$ cat src/rtl/time_entry_if.sv
// Keypad-to-timer-chain bundle for the MM:SS time entry loader.
//   key_valid/key_code : keypad strobe and code (digit, CLEAR, START)
//   timer_done         : counter chain reached 00:00 while running
//   loadn              : active-low parallel load into the counter chain
//   min_tens..sec_ones : buffered BCD digits (load data and display)
//   running            : chain count enable
//   abort / err        : one-cycle pulses for cancelled run / rejected key
// slave = loader side, master = keypad/timer side.
interface time_entry_if;
    logic       key_valid;
    logic [3:0] key_code;
    logic       timer_done;
    logic       loadn;
    logic [3:0] min_tens;
    logic [3:0] min_ones;
    logic [3:0] sec_tens;
    logic [3:0] sec_ones;
    logic       running;
    logic       abort;
    logic       err;

    modport slave (
        input  key_valid, key_code, timer_done,
        output loadn, min_tens, min_ones, sec_tens, sec_ones, running, abort, err
    );

    modport master (
        output key_valid, key_code, timer_done,
        input  loadn, min_tens, min_ones, sec_tens, sec_ones, running, abort, err
    );
endinterface

$ cat src/rtl/time_entry_loader.sv
// Keypad-side writer for the microwave MM:SS down-counter chain.
// Shifts BCD digit keys into a 4-digit buffer, validates it on START, issues a
// one-cycle active-low load to the chain, then tracks the run until the chain
// reports done or the user cancels with CLEAR.
// Ports:
//   clock : system clock, rising edge
//   clr   : asynchronous active-high reset
//   bus   : time_entry_if.slave (key strobe/code, timer_done in; load, digits,
//           running, abort, err out; all outputs registered)
module time_entry_loader #(
    parameter logic [3:0]  KEY_CLEAR    = 4'd10,
    parameter logic [3:0]  KEY_START    = 4'd11,
    parameter int unsigned MAX_DIGITS   = 4,
    parameter logic [3:0]  SEC_TENS_MAX = 4'd5
) (
    input  logic          clock,
    input  logic          clr,
    time_entry_if.slave   bus
);

    localparam int unsigned DIG_W = 4;
    localparam int unsigned BUF_W = 4 * DIG_W;
    localparam int unsigned CNT_W = $clog2(MAX_DIGITS + 1);

    typedef enum logic [1:0] {
        IDLE  = 2'd0,
        ENTRY = 2'd1,
        LOAD  = 2'd2,
        RUN   = 2'd3
    } state_t;

    state_t             state_q, state_d;
    logic [BUF_W-1:0]   buf_q, buf_d;     // {min_tens, min_ones, sec_tens, sec_ones}
    logic [CNT_W-1:0]   count_q, count_d;
    logic               loadn_q, loadn_d;
    logic               running_q, running_d;
    logic               abort_q, abort_d;
    logic               err_q, err_d;

    logic               is_digit, is_clear, is_start;

    // Key decode; codes 12-15 match nothing and fall through untouched.
    assign is_digit = bus.key_valid && (bus.key_code <= 4'd9);
    assign is_clear = bus.key_valid && (bus.key_code == KEY_CLEAR);
    assign is_start = bus.key_valid && (bus.key_code == KEY_START);

    // State and output registers
    always_ff @(posedge clock or posedge clr) begin
        if (clr) begin
            state_q   <= IDLE;
            buf_q     <= '0;
            count_q   <= '0;
            loadn_q   <= 1'b1;
            running_q <= 1'b0;
            abort_q   <= 1'b0;
            err_q     <= 1'b0;
        end else begin
            state_q   <= state_d;
            buf_q     <= buf_d;
            count_q   <= count_d;
            loadn_q   <= loadn_d;
            running_q <= running_d;
            abort_q   <= abort_d;
            err_q     <= err_d;
        end
    end

    // Next-state and next-output logic
    always_comb begin
        state_d   = state_q;
        buf_d     = buf_q;
        count_d   = count_q;
        loadn_d   = 1'b1;
        running_d = 1'b0;
        abort_d   = 1'b0;
        err_d     = 1'b0;

        unique case (state_q)
            IDLE, ENTRY: begin
                if (is_digit) begin
                    if (count_q < CNT_W'(MAX_DIGITS)) begin
                        buf_d   = {buf_q[BUF_W-DIG_W-1:0], bus.key_code};
                        count_d = count_q + CNT_W'(1);
                        state_d = ENTRY;
                    end else begin
                        err_d = 1'b1;
                    end
                end else if (is_clear) begin
                    buf_d   = '0;
                    count_d = '0;
                    state_d = IDLE;
                end else if (is_start) begin
                    // Empty buffer or seconds-tens above 5 cannot be loaded.
                    if (state_q == IDLE) begin
                        err_d = 1'b1;
                    end else if (buf_q[2*DIG_W-1:DIG_W] > SEC_TENS_MAX) begin
                        err_d = 1'b1;
                    end else begin
                        loadn_d = 1'b0;
                        state_d = LOAD;
                    end
                end
            end

            // Single load cycle; keys are ignored here.
            LOAD: begin
                running_d = 1'b1;
                state_d   = RUN;
            end

            // CLEAR takes priority over timer_done so a cancel is always reported.
            RUN: begin
                if (is_clear) begin
                    abort_d = 1'b1;
                    buf_d   = '0;
                    count_d = '0;
                    state_d = IDLE;
                end else if (bus.timer_done) begin
                    buf_d   = '0;
                    count_d = '0;
                    state_d = IDLE;
                end else begin
                    running_d = 1'b1;
                end
            end

            default: begin
                buf_d   = '0;
                count_d = '0;
                state_d = IDLE;
            end
        endcase
    end

    assign bus.loadn    = loadn_q;
    assign bus.running  = running_q;
    assign bus.abort    = abort_q;
    assign bus.err      = err_q;
    assign bus.min_tens = buf_q[4*DIG_W-1:3*DIG_W];
    assign bus.min_ones = buf_q[3*DIG_W-1:2*DIG_W];
    assign bus.sec_tens = buf_q[2*DIG_W-1:DIG_W];
    assign bus.sec_ones = buf_q[DIG_W-1:0];

endmodule
$ cat src/flat_wrapper.sv
// flat-port wrapper written by rule: the top's interface ports become plain ports
module time_entry_loader_flat 
#(
    parameter logic [3:0]  KEY_CLEAR    = 4'd10,
    parameter logic [3:0]  KEY_START    = 4'd11,
    parameter int unsigned MAX_DIGITS   = 4,
    parameter logic [3:0]  SEC_TENS_MAX = 4'd5
)
  (clock, clr, bus_key_valid, bus_key_code, bus_timer_done, bus_loadn, bus_min_tens, bus_min_ones, bus_sec_tens, bus_sec_ones, bus_running, bus_abort, bus_err);
  time_entry_if bus_i ();
  input  logic clock;
  input  logic clr;
  input wire logic [$bits(bus_i.key_valid)-1:0] bus_key_valid;
  input wire logic [$bits(bus_i.key_code)-1:0] bus_key_code;
  input wire logic [$bits(bus_i.timer_done)-1:0] bus_timer_done;
  output wire logic [$bits(bus_i.loadn)-1:0] bus_loadn;
  output wire logic [$bits(bus_i.min_tens)-1:0] bus_min_tens;
  output wire logic [$bits(bus_i.min_ones)-1:0] bus_min_ones;
  output wire logic [$bits(bus_i.sec_tens)-1:0] bus_sec_tens;
  output wire logic [$bits(bus_i.sec_ones)-1:0] bus_sec_ones;
  output wire logic [$bits(bus_i.running)-1:0] bus_running;
  output wire logic [$bits(bus_i.abort)-1:0] bus_abort;
  output wire logic [$bits(bus_i.err)-1:0] bus_err;
  assign bus_i.key_valid = bus_key_valid;
  assign bus_i.key_code = bus_key_code;
  assign bus_i.timer_done = bus_timer_done;
  assign bus_loadn = bus_i.loadn;
  assign bus_min_tens = bus_i.min_tens;
  assign bus_min_ones = bus_i.min_ones;
  assign bus_sec_tens = bus_i.sec_tens;
  assign bus_sec_ones = bus_i.sec_ones;
  assign bus_running = bus_i.running;
  assign bus_abort = bus_i.abort;
  assign bus_err = bus_i.err;
  time_entry_loader #(.KEY_CLEAR(KEY_CLEAR), .KEY_START(KEY_START), .MAX_DIGITS(MAX_DIGITS), .SEC_TENS_MAX(SEC_TENS_MAX)) u_core (.clock(clock), .clr(clr), .bus(bus_i));
endmodule
$ cat config.mk
export PLATFORM = ihp-sg13g2
export DESIGN_NAME = time_entry_loader_flat
export DESIGN_NICKNAME = d
export VERILOG_FILES = /design/src/rtl/time_entry_if.sv /design/src/rtl/time_entry_loader.sv /design/src/flat_wrapper.sv
export SDC_FILE = /design/constraint.sdc
export NUM_CORES = 1
export LEC_CHECK = 0
export ABC_AREA = 1
export BUFFER_PORTS_ARGS = -buffer_cell sg13g2_buf_1
export CORE_MARGIN = 20
export CORE_UTILIZATION = 30
export CTS_CLUSTER_SIZE = 7
export DETAILED_ROUTE_END_ITERATION = 6
export GPL_TIMING_DRIVEN = 0
export PLACE_DENSITY = 0.56
export SKIP_LAST_GASP = 1
export SLEW_MARGIN = 20
export SYNTH_ARGS = -nofsm -noshare
export SYNTH_HDL_FRONTEND = slang
export SYNTH_SLANG_ARGS = --single-unit
$ cat constraint.sdc
create_clock -name clock -period 1.1 [get_ports clock]
set_input_delay 0.055 -clock clock [delete_from_list [all_inputs] [get_ports clock]]
set_output_delay 0.055 -clock clock [all_outputs]
set_load 0.005 [all_outputs]
==> run_results.csv, run 1 <==
group,metric,value,unit
floorplan,core_area,7340,sq um
place,globalplace.congestion,0.519,
floorplan,io_pins,28,
power_and_ir_drop,total_power,3.02,mW
sta,relSlewSlack,89.7,%
grt,overflow,0,
synth,synth_mux_area_share,0,%
worst_setup_path,criticalPathCategory,"reg -> reg",
drt,wl_per_cell,22.6,um
outcome,status,"completed",
sta,layout_min_cycle_time,1060,ps
sta,max_freq,945,MHz
worst_setup_path,endpoint,"u_core.bus.err",
clock_tree,clock_path_buffers,2,
sta,finClkSkew,5.79,ps
grt,grt_pass1_vias,1203,
power_and_ir_drop,power.leakage,278,nW
synth,yosysSeqAreaShare,52.1,%
place,postPlaceCellArea,2630,sq um
synth,ys_top_cells_by_area,"dfrbpq_1, nand2_1, nand3_1",
floorplan,n_tap_cell,0,
sta,rsz0062_at_grt,"true",
worst_setup_path,worst_path_largest_cell_delay,220,ps
drt,drtAntennaViolNets,0,
drt,first_pass_iters,4,
drt,routed_via_density,5.20,
worst_setup_path,worstReg2RegEnd,"u_core.bus.err",
worst_setup_path,path_depth,11,
sta,drv_slew,0,
synth,yosysWarnings,1,
worst_setup_path,r2r_slack,40,ps
synth,netlist_instances,157,
sta,hold_violations,0,
final_layout,diodes,0,
drt,wl,5.02,mm
worst_setup_path,startpoint,"u_core.state_q[1]",
sta,timing.final.crit_share,96.2,%
grt,grt_max_degree,9,
worst_setup_path,crit_path_max_fanout,4,
clock_tree,insertion_delay,200,ps
synth,synth_area,2350,sq um
final_layout,fin_area,3020,sq um
grt,grt_pass1_wl,7.98,mm
worst_setup_path,worst-r2r-cell-count,11,
place,dp_cells,196,
final_layout,area_delta_synth_final,28.4,%
drt,drc,0,
place,port_buffers,27,
power_and_ir_drop,p_sw,0.787,mW
floorplan,start_util,32.0,%
power_and_ir_drop,peakVddDrop,6.33,mV
worst_setup_path,cp-end-kind,"register",
clock_tree,clock-sinks,25,
floorplan,die_h,129,um
clock_tree,cts_hold_buf,0,
worst_setup_path,cp_cell_sequence,"inv_4 -> nand2_2 -> nor3_2 -> buf_1 -> buf_1 -> buf_1 -> buf_1 -> buf_1 -> buf_1 -> buf_1 -> a21o_1",
power_and_ir_drop,p_int,2.23,mW
sta,setup_violations,0,
synth,synth.most_common_cell,"nand2_1",
drt,vias,1154,
worst_setup_path,cp.required,1180,ps
synth,synth_comb_area_leader,"simple AND/OR/NAND/NOR gates",
worst_setup_path,cp-start-kind,"register",
clock_tree,cts-htree-levels,2,
synth,netlist.area_leader.share,52.1,%
worst_setup_path,crit_buf_inv,8,
clock_tree,numCtsBuffers,5,
floorplan,die_x,129,um
grt,gr-usage-all-layers,4.44,%
power_and_ir_drop,comb_power_share,34.6,%
final_layout,final-instance-count-excl-fill,222,
clock_tree,clk_pin_slew_worst_paths,50,ps
place,dp_hpwl,3.77,mm
final_layout,finish.net_count,229,
floorplan,dieArea,16500,sq um
final_layout,drive_gt1_share,18.9,%
clock_tree,cts_tree,"done",
worst_setup_path,crit_top_cell,"buf_1",
sta,fin_ws,42.2,ps
synth,synth-xor-area-share,1.23,%
sta,drv_fanout,0,
power_and_ir_drop,p_seq_share,52.7,%
worst_setup_path,cp_slowest_cell,"dfrbpq_2",
synth,syn_avg_cell_area,15.0,sq um
synth,ys.flop_type,"dfrbpq_1",
synth,syn_nets,165,
floorplan,num_rows,22,
power_and_ir_drop,sw_frac_of_total,26.1,%
drt,drtIter0Drc,67,
synth,yosysTopAreaCell,"dfrbpq_1",
worst_setup_path,reg2reg_from,"u_core.state_q[1]",
synth,synth-simple-area-share,38.9,%
min_path,min-delay-path-class,"in -> reg",
worst_setup_path,crit_family,"buffers and inverters",
worst_setup_path,cp.arrival,1140,ps
job,max_cap_violations,0,
grt,antenna_found_initial,0,
synth,yosys_register_bits,25,
power_and_ir_drop,power_density,1000,nW/um^2
synth,yosysUniqueCellTypes,21,
place,dp_slack,-430,ps
sta,worstMarginPinSlew,258,ps
synth,synth_compound_area_share,1.54,%
synth,synthTopCellsByCount,"nand2_1, dfrbpq_1, nand3_1",
clock_tree,cts_root_buffer,"buf_4",
power_and_ir_drop,p_clk_share,12.8,%
## per-stage QoR
step	utilization (%)	hold slack, ps	setup TNS, ps
floorplan	-	210	0
global placement	34.7	273	-105
detailed placement	35.9	277	-4800
CTS	39.8	123	0
global route	41.1	134	-613
finish	41.1	125	0
## layer usage
| metal | track usage, % | vias to the layer above | routed length, um |
|---|---|---|---|
| Metal1 | - | 641 | - |
| Metal2 | 10.6 | 499 | 2570 |
| Metal3 | 7.52 | 14 | 2380 |
| Metal4 | 0 | 0 | 80 |
| Metal5 | 0 | - | 0 |
## repair_timing
action / in CTS / in global routing
setup endpoints to repair: 20 / 19
pin swaps: 3 / 6
gates resized for setup: 21 / 15
setup buffers: 16 / 4
## power groups by stage
| stage | sequential [mW] | combinational, mW | clock (mW) |
|---|---|---|---|
| 6_report | 1.59 | 1.04 | 0.386 |
| 5_1_grt | 1.61 | 1.15 | 0.437 |
| 4_1_cts | 1.59 | 0.942 | 0.403 |
| 3_5_place_dp | 1.60 | 0.769 | 0 |
| 3_3_place_gp | 1.60 | 0.711 | 0 |
| 2_1_floorplan | 1.58 | 0.498 | 0 |
## state kept, by name (all words and copies together) (netlist names)
name	flops
u_core.buf_q	16
u_core.bus.abort	1
u_core.bus.err	1
u_core.bus.loadn	1
u_core.bus.running	1
u_core.count_q	3
u_core.state_q	2
## cell families (layout without fill, tap and decap cells)
kind of cell / after synthesis / in the layout
simple gates: 110 / 110
buf+inv: 17 / 82
compound gates: 3 / 3
flops: 25 / 25
xor+xnor: 2 / 2
## worst register-to-register path, stage by stage, from the launching register on
cell	delay [ps]
dfrbpq_2	220
inv_4	40
nand2_2	40
nor3_2	110
buf_1	90
buf_1	60
buf_1	60
buf_1	60
buf_1	60
buf_1	60
buf_1	60
a21o_1	70
## placed cells by master (no fill, tap or decap)
master     n
buf_1     49
nand2_1   44
nand3_1   24
dfrbpq_1  22
nor2b_1   13
inv_1     12
nor2_1    11
nand2_2    9
buf_4      9
buf_2      5
nor2b_2    4
buf_8      3
dfrbpq_2   3
nor3_2     2
nor2_2     2
buf_16     2
inv_4      1
inv_2      1
a21oi_2    1
nor3_1     1
a21oi_1    1
xor2_1     1
xnor2_1    1
a21o_1     1
## worst min-delay path by stage
stage,startpoint,endpoint,slack [ps],cells past startpoint
6_report,bus_key_code[2],u_core.buf_q[2],130,5
5_1_grt,bus_key_code[2],u_core.buf_q[2],130,5
4_1_cts,bus_key_code[2],u_core.buf_q[2],120,5
3_5_place_dp,u_core.buf_q[14],u_core.buf_q[14],280,2
3_3_place_gp,u_core.buf_q[13],u_core.buf_q[13],270,2
2_1_floorplan,u_core.bus.abort,bus_abort,210,0
## layout make-up
type / count / area, sq um
fillers: 494 / 4330
flip-flops and latches: 25 / 1230
multi-input cells: 115 / 1010
repair buffers: 58 / 524
plain buffers: 5 / 96.2
clock buffers: 5 / 72.6
inverters: 11 / 67.1
clock inverters: 3 / 16.3
(Power assumes the default switching activity.)
==> run 2: changes to the inputs <==
Settings changed: CORE_UTILIZATION 30 to 54, PLACE_DENSITY 0.56 to 0.8.
==> run_results.csv, run 2 (synthesis gave the netlist of run 1 again) <==
group,metric,value,unit
worst_setup_path,worst_path_largest_cell_delay,220,ps
worst_setup_path,cp.arrival,1190,ps
floorplan,die_h,106,um
grt,overflow,0,
sta,layout_min_cycle_time,1100,ps
grt,gr-usage-all-layers,6.37,%
floorplan,num_rows,16,
final_layout,final_common_cell,"buf_1",
place,port_buffers,27,
worst_setup_path,worstReg2RegEnd,"u_core.count_q[2]",
clock_tree,clock-sinks,25,
worst_setup_path,path_depth,10,
clock_tree,clk_pin_slew_worst_paths,70,ps
final_layout,fin_area,3070,sq um
sta,drv_fanout,0,
clock_tree,numCtsBuffers,5,
drt,first_pass_iters,4,
worst_setup_path,cp-end-kind,"register",
power_and_ir_drop,total_power,3.02,mW
worst_setup_path,reg2reg_from,"u_core.state_q[1]",
sta,finClkSkew,4.09,ps
min_path,min-delay-path-class,"in -> reg",
worst_setup_path,r2r_slack,-5,ps
worst_setup_path,cp_slowest_cell,"dfrbpq_2",
floorplan,core_area,3980,sq um
final_layout,final-instance-count-excl-fill,223,
place,postPlaceCellArea,2640,sq um
power_and_ir_drop,power.leakage,80.9,nW
drt,wl_per_cell,23.2,um
final_layout,num-fill-cells,153,
sta,rsz0062_at_grt,"true",
sta,timing.hold.ws,134,ps
place,dp_hpwl,3.57,mm
clock_tree,clock_path_buffers,2,
grt,antenna_found_initial,0,
clock_tree,cts_root_buffer,"buf_2",
drt,drc,0,
outcome,status,"complete, but fails checks",
worst_setup_path,cp_cell_sequence,"nand2_2 -> nor2_2 -> nor2b_2 -> nor2_2 -> nand3_1 -> buf_8 -> buf_16 -> buf_16 -> nand2_1 -> nand2_1",
final_layout,area_delta_synth_final,30.7,%
worst_setup_path,criticalPathCategory,"reg -> reg",
drt,vias,1280,
grt,grt_max_degree,9,
final_layout,finish.net_count,230,
floorplan,n_tap_cell,0,
power_and_ir_drop,peakVddDrop,7.31,mV
drt,routed_via_density,5.74,
power_and_ir_drop,power_density,983,nW/um^2
drt,wirelength_metal2,2.73,mm
clock_tree,cts-htree-levels,2,
floorplan,io_pins,28,
drt,drtIter0Drc,154,
clock_tree,cts_tree,"done",
clock_tree,cts_hold_buf,0,
floorplan,die_x,106,um
sta,timing.final.crit_share,100,%
final_layout,largest_registers,"u_core.buf_q (16), u_core.count_q (3), u_core.state_q (2)",
floorplan,dieArea,11200,sq um
worst_setup_path,cp-start-kind,"register",
outcome,violations,"negative setup slack",
worst_setup_path,crit_family,"simple AND/OR/NAND/NOR gates",
sta,max_freq,905,MHz
sta,worstMarginPinSlew,235,ps
job,max_cap_violations,0,
drt,drtAntennaViolNets,0,
final_layout,diodes,0,
drt,wl_metal3,2.00,mm
grt,grt_pass1_vias,1149,
min_path,holdPathStages,4,
drt,dr_wl_metal4,436,um
min_path,holdPathEnd,"u_core.bus.abort",
worst_setup_path,worst-r2r-cell-count,10,
worst_setup_path,crit_buf_inv,3,
worst_setup_path,crit_path_max_fanout,8,
drt,wl,5.17,mm
sta,hold_violations,0,
sta,setup_violations,1,
final_layout,largest_reg_flops,16,
clock_tree,insertion_delay,200,ps
final_layout,layout_common_cells,"buf_1, nand2_1, nand3_1",
sta,fin_ws,-4.83,ps
final_layout,drive_gt1_share,25.6,%
place,globalplace.congestion,0.533,
min_path,worstHoldStart,"bus_key_code[0]",
sta,drv_slew,0,
floorplan,start_util,59.1,%
worst_setup_path,cp.required,1190,ps
place,dp_cells,197,
final_layout,regMostFlops,"u_core.buf_q",
sta,relSlewSlack,90.6,%
grt,grt_pass1_wl,7.70,mm
place,dp_slack,-420,ps
-- run 2: cell count changes in the layout (fill, tap and decap cells not counted), moves of 2 or more --
cell and change:
nor2b_1 -4, inv_2 +2, nand2_2 +8, nor2b_2 +4
buf_2 +5, buf_8 +2, nand2_1 -8, buf_4 -5
-- run 2: power breakdown --
group / internal, mW / switching, mW
Sequential: 1.49 / 0.0936
Combinational: 0.612 / 0.544
Clock: 0.0997 / 0.188
Total: 2.20 / 0.825
-- run 2: worst max path at each step --
stage                                 start  slack (ps)                 to
final                     u_core.state_q[1]          -5  u_core.count_q[2]
after global routing      u_core.state_q[1]         -50    u_core.buf_q[1]
after CTS                 u_core.state_q[1]         -20     u_core.bus.err
after detailed placement  u_core.state_q[0]        -420   u_core.buf_q[11]
after global placement    u_core.state_q[0]           2  u_core.count_q[0]
after floorplan           u_core.state_q[1]         150  u_core.count_q[0]
-- run 2: metrics by stage --
stage / util [%] / setup TNS [ps]
floorplan: - / 0
global placement: 64.1 / 0
detailed placement: 66.4 / -4470
CTS: 72.1 / -15.9
global route: 77.3 / -370
finish: 77.3 / -4.83
-- run 2: worst min-delay path: stages --
cell    delay [ps]
buf_1           70
nor3_2          50
inv_1           90
nor2_1          50
-- run 2: area by class of cell --
type                    instances  area (sq um)  area share, %
plain buffers                   5          96.2           3.13
clock buffers                   5          45.4           1.48
multi-input cells             115          1060           34.4
flip-flops and latches         25          1230           40.0
clock inverters                 3          16.3          0.531
inverters                      11          65.3           2.13
repair buffers                 59           564           18.4
-- run 2: routing by layer --
| metal | vias to the layer above | global-route usage, % | share of wire (%) |
|---|---|---|---|
| Metal2 | 569 | 18.0 | 53 |
| Metal4 | 0 | 0 | 8.4 |
| Metal5 | - | 0 | 0 |
| Metal1 | 641 | - | - |
| Metal3 | 70 | 8.72 | 39 |
-- run 2: repair_timing --
| action | CTS | global route |
|---|---|---|
| gates resized for setup | 19 | 35 |
| pin swaps | 3 | 8 |
| endpoints found under the setup margin | 19 | 18 |
| setup buffers | 15 | 6 |
==> run 3: changes to the inputs <==
Settings changed: PLACE_DENSITY 0.8 to 0.77.
==> run_results.csv, run 3 (synthesis gave the netlist of run 1 again) <==
group,metric,value,unit
outcome,status,"completed",
clock_tree,cts_root_buffer,"buf_2",
worst_setup_path,crit_path_max_fanout,8,
floorplan,n_tap_cell,0,
final_layout,area_delta_synth_final,27.2,%
drt,wl_metal3,1.99,mm
final_layout,utilization,75.2,%
floorplan,start_util,59.1,%
drt,first_pass_iters,4,
clock_tree,cts_tree,"done",
power_and_ir_drop,p_seq_share,53.5,%
grt,overflow,0,
final_layout,regMostFlops,"u_core.buf_q",
clock_tree,clock-sinks,25,
sta,fin_ws,10.9,ps
floorplan,die_h,106,um
place,globalplace.congestion,0.519,
grt,grt.metal4_usage,0.0884,%
clock_tree,numCtsBuffers,5,
worst_setup_path,cp.required,1190,ps
drt,drtIter0Drc,89,
clock_tree,insertion_delay,200,ps
worst_setup_path,cp_cell_sequence,"nand2_2 -> nor2_2 -> nor2b_2 -> nor2_2 -> nand3_1 -> buf_8 -> buf_16 -> buf_16 -> nand2_2 -> nand2_1",
final_layout,finish.net_count,221,
grt,grt_pass1_wl,7.31,mm
sta,finalSetupTns,0,ps
worst_setup_path,cp.arrival,1180,ps
power_and_ir_drop,sw_frac_of_total,26.6,%
grt,antenna_found_initial,0,
power_and_ir_drop,p_sw,0.785,mW
grt,metal3_usage,8.89,%
clock_tree,clk_pin_slew_worst_paths,70,ps
worst_setup_path,reg2reg_from,"u_core.state_q[1]",
sta,worstMarginPinSlew,238,ps
drt,vias,1173,
clock_tree,clock_path_buffers,2,
grt,metal2_usage,16.4,%
power_and_ir_drop,p_clk_share,9.8,%
final_layout,diodes,0,
final_layout,drive_gt1_share,24.3,%
worst_setup_path,startpoint,"u_core.state_q[1]",
worst_setup_path,cp-end-kind,"register",
sta,setup_violations,0,
sta,max_freq,918,MHz
worst_setup_path,worst_path_largest_cell_delay,220,ps
power_and_ir_drop,comb_power_share,36.6,%
sta,finClkSkew,7.84,ps
min_path,min-delay-path-class,"in -> reg",
worst_setup_path,crit_buf_inv,3,
floorplan,dieArea,11200,sq um
drt,drc,0,
final_layout,layout_common_cells,"buf_1, nand2_1, nand3_1",
power_and_ir_drop,peakVddDrop,8.09,mV
job,max_cap_violations,0,
final_layout,fin_area,2990,sq um
sta,relSlewSlack,90.5,%
place,port_buffers,27,
place,postPlaceCellArea,2630,sq um
place,dp_slack,-427,ps
floorplan,core_area,3980,sq um
grt,grt_pass1_vias,1140,
worst_setup_path,crit_family,"simple AND/OR/NAND/NOR gates",
drt,dr_wl_metal4,186,um
worst_setup_path,criticalPathCategory,"reg -> reg",
place,dp_hpwl,3.56,mm
sta,rsz0062_at_grt,"true",
power_and_ir_drop,p_int,2.16,mW
sta,layout_min_cycle_time,1090,ps
final_layout,multi_input_area,1050,sq um
sta,drv_slew,0,
final_layout,final_common_cell,"buf_1",
drt,wl,4.85,mm
worst_setup_path,cp_slowest_cell,"dfrbpq_2",
power_and_ir_drop,power.leakage,78.6,nW
final_layout,num-fill-cells,190,
final_layout,seqCellArea,1230,sq um
floorplan,io_pins,28,
grt,busiest_layer,"Metal2",
final_layout,largest_reg_flops,16,
drt,wirelength_metal2,2.68,mm
final_layout,largest_registers,"u_core.buf_q (16), u_core.count_q (3), u_core.state_q (2)",
sta,hold_violations,0,
sta,drv_fanout,0,
clock_tree,cts-htree-levels,2,
min_path,worstHoldStart,"bus_key_code[2]",
drt,routed_via_density,5.48,
floorplan,die_x,106,um
worst_setup_path,cp-start-kind,"register",
sta,timing.final.crit_share,99.0,%
grt,gr-usage-all-layers,6.10,%
grt,grt_max_degree,9,
drt,wl_per_cell,22.7,um
drt,drtAntennaViolNets,0,
power_and_ir_drop,power_density,985,nW/um^2
floorplan,num_rows,16,
[run 3: power groups by stage]
| stage | clock [mW] | sequential [mW] | combinational [mW] |
|---|---|---|---|
| after global routing | 0.341 | 1.59 | 1.16 |
| final | 0.290 | 1.58 | 1.08 |
| after CTS | 0.296 | 1.58 | 0.875 |
| after global placement | 0 | 1.59 | 0.688 |
| after detailed placement | 0 | 1.60 | 0.754 |
| after floorplan | 0 | 1.58 | 0.498 |
[run 3: what timing repair did]
item                       in CTS  in global routing
setup buffers                   6                  6
gates resized for setup        15                 30
pin swaps                       1                  5
setup endpoints to repair      19                 16
hold buffers                    0                  0
[run 3: tightest hold or removal path, cell delays in order]
cell and delay (ps):
buf_1 70, inv_2 40, nor2_1 40, nand3_1 40, nand2_1 50
[run 3: area by class of cell]
| cell class | instances | area share [%] |
|---|---|---|
| multi-input cells | 115 | 35.1 |
| flip-flops and latches | 25 | 41.1 |
| plain buffers | 5 | 3.09 |
| clock buffers | 5 | 1.52 |
| inverters | 11 | 2.12 |
| repair buffers | 50 | 16.5 |
| clock inverters | 3 | 0.546 |
[run 3: worst paths after layout]
| kind | end | slack (ps) | cells after the start |
|---|---|---|---|
| setup / recovery | u_core.buf_q[12] | 10 | 10 |
| hold / removal | u_core.buf_q[2] | 120 | 5 |
| setup reg to reg | u_core.buf_q[12] | 10 | 10 |
| hold reg to reg | u_core.bus.loadn | 290 | 1 |
| max in group asynchronous | u_core.buf_q[11] | 600 | 4 |
| min in group asynchronous | u_core.state_q[0] | 200 | 3 |
[run 3: metal layers]
layer	share of wire, %	vias up
Metal1	-	625
Metal4	3.8	0
Metal2	55	518
Metal3	41	30
Metal5	0	-
[run 3: metrics by stage]
stage	hold WS, ps	total power [mW]	cells
2_1_floorplan	210	2.08	157
3_3_place_gp	273	2.28	184
3_5_place_dp	278	2.35	196
4_1_cts	108	2.75	210
5_1_grt	103	3.09	214
6_report	118	2.95	214
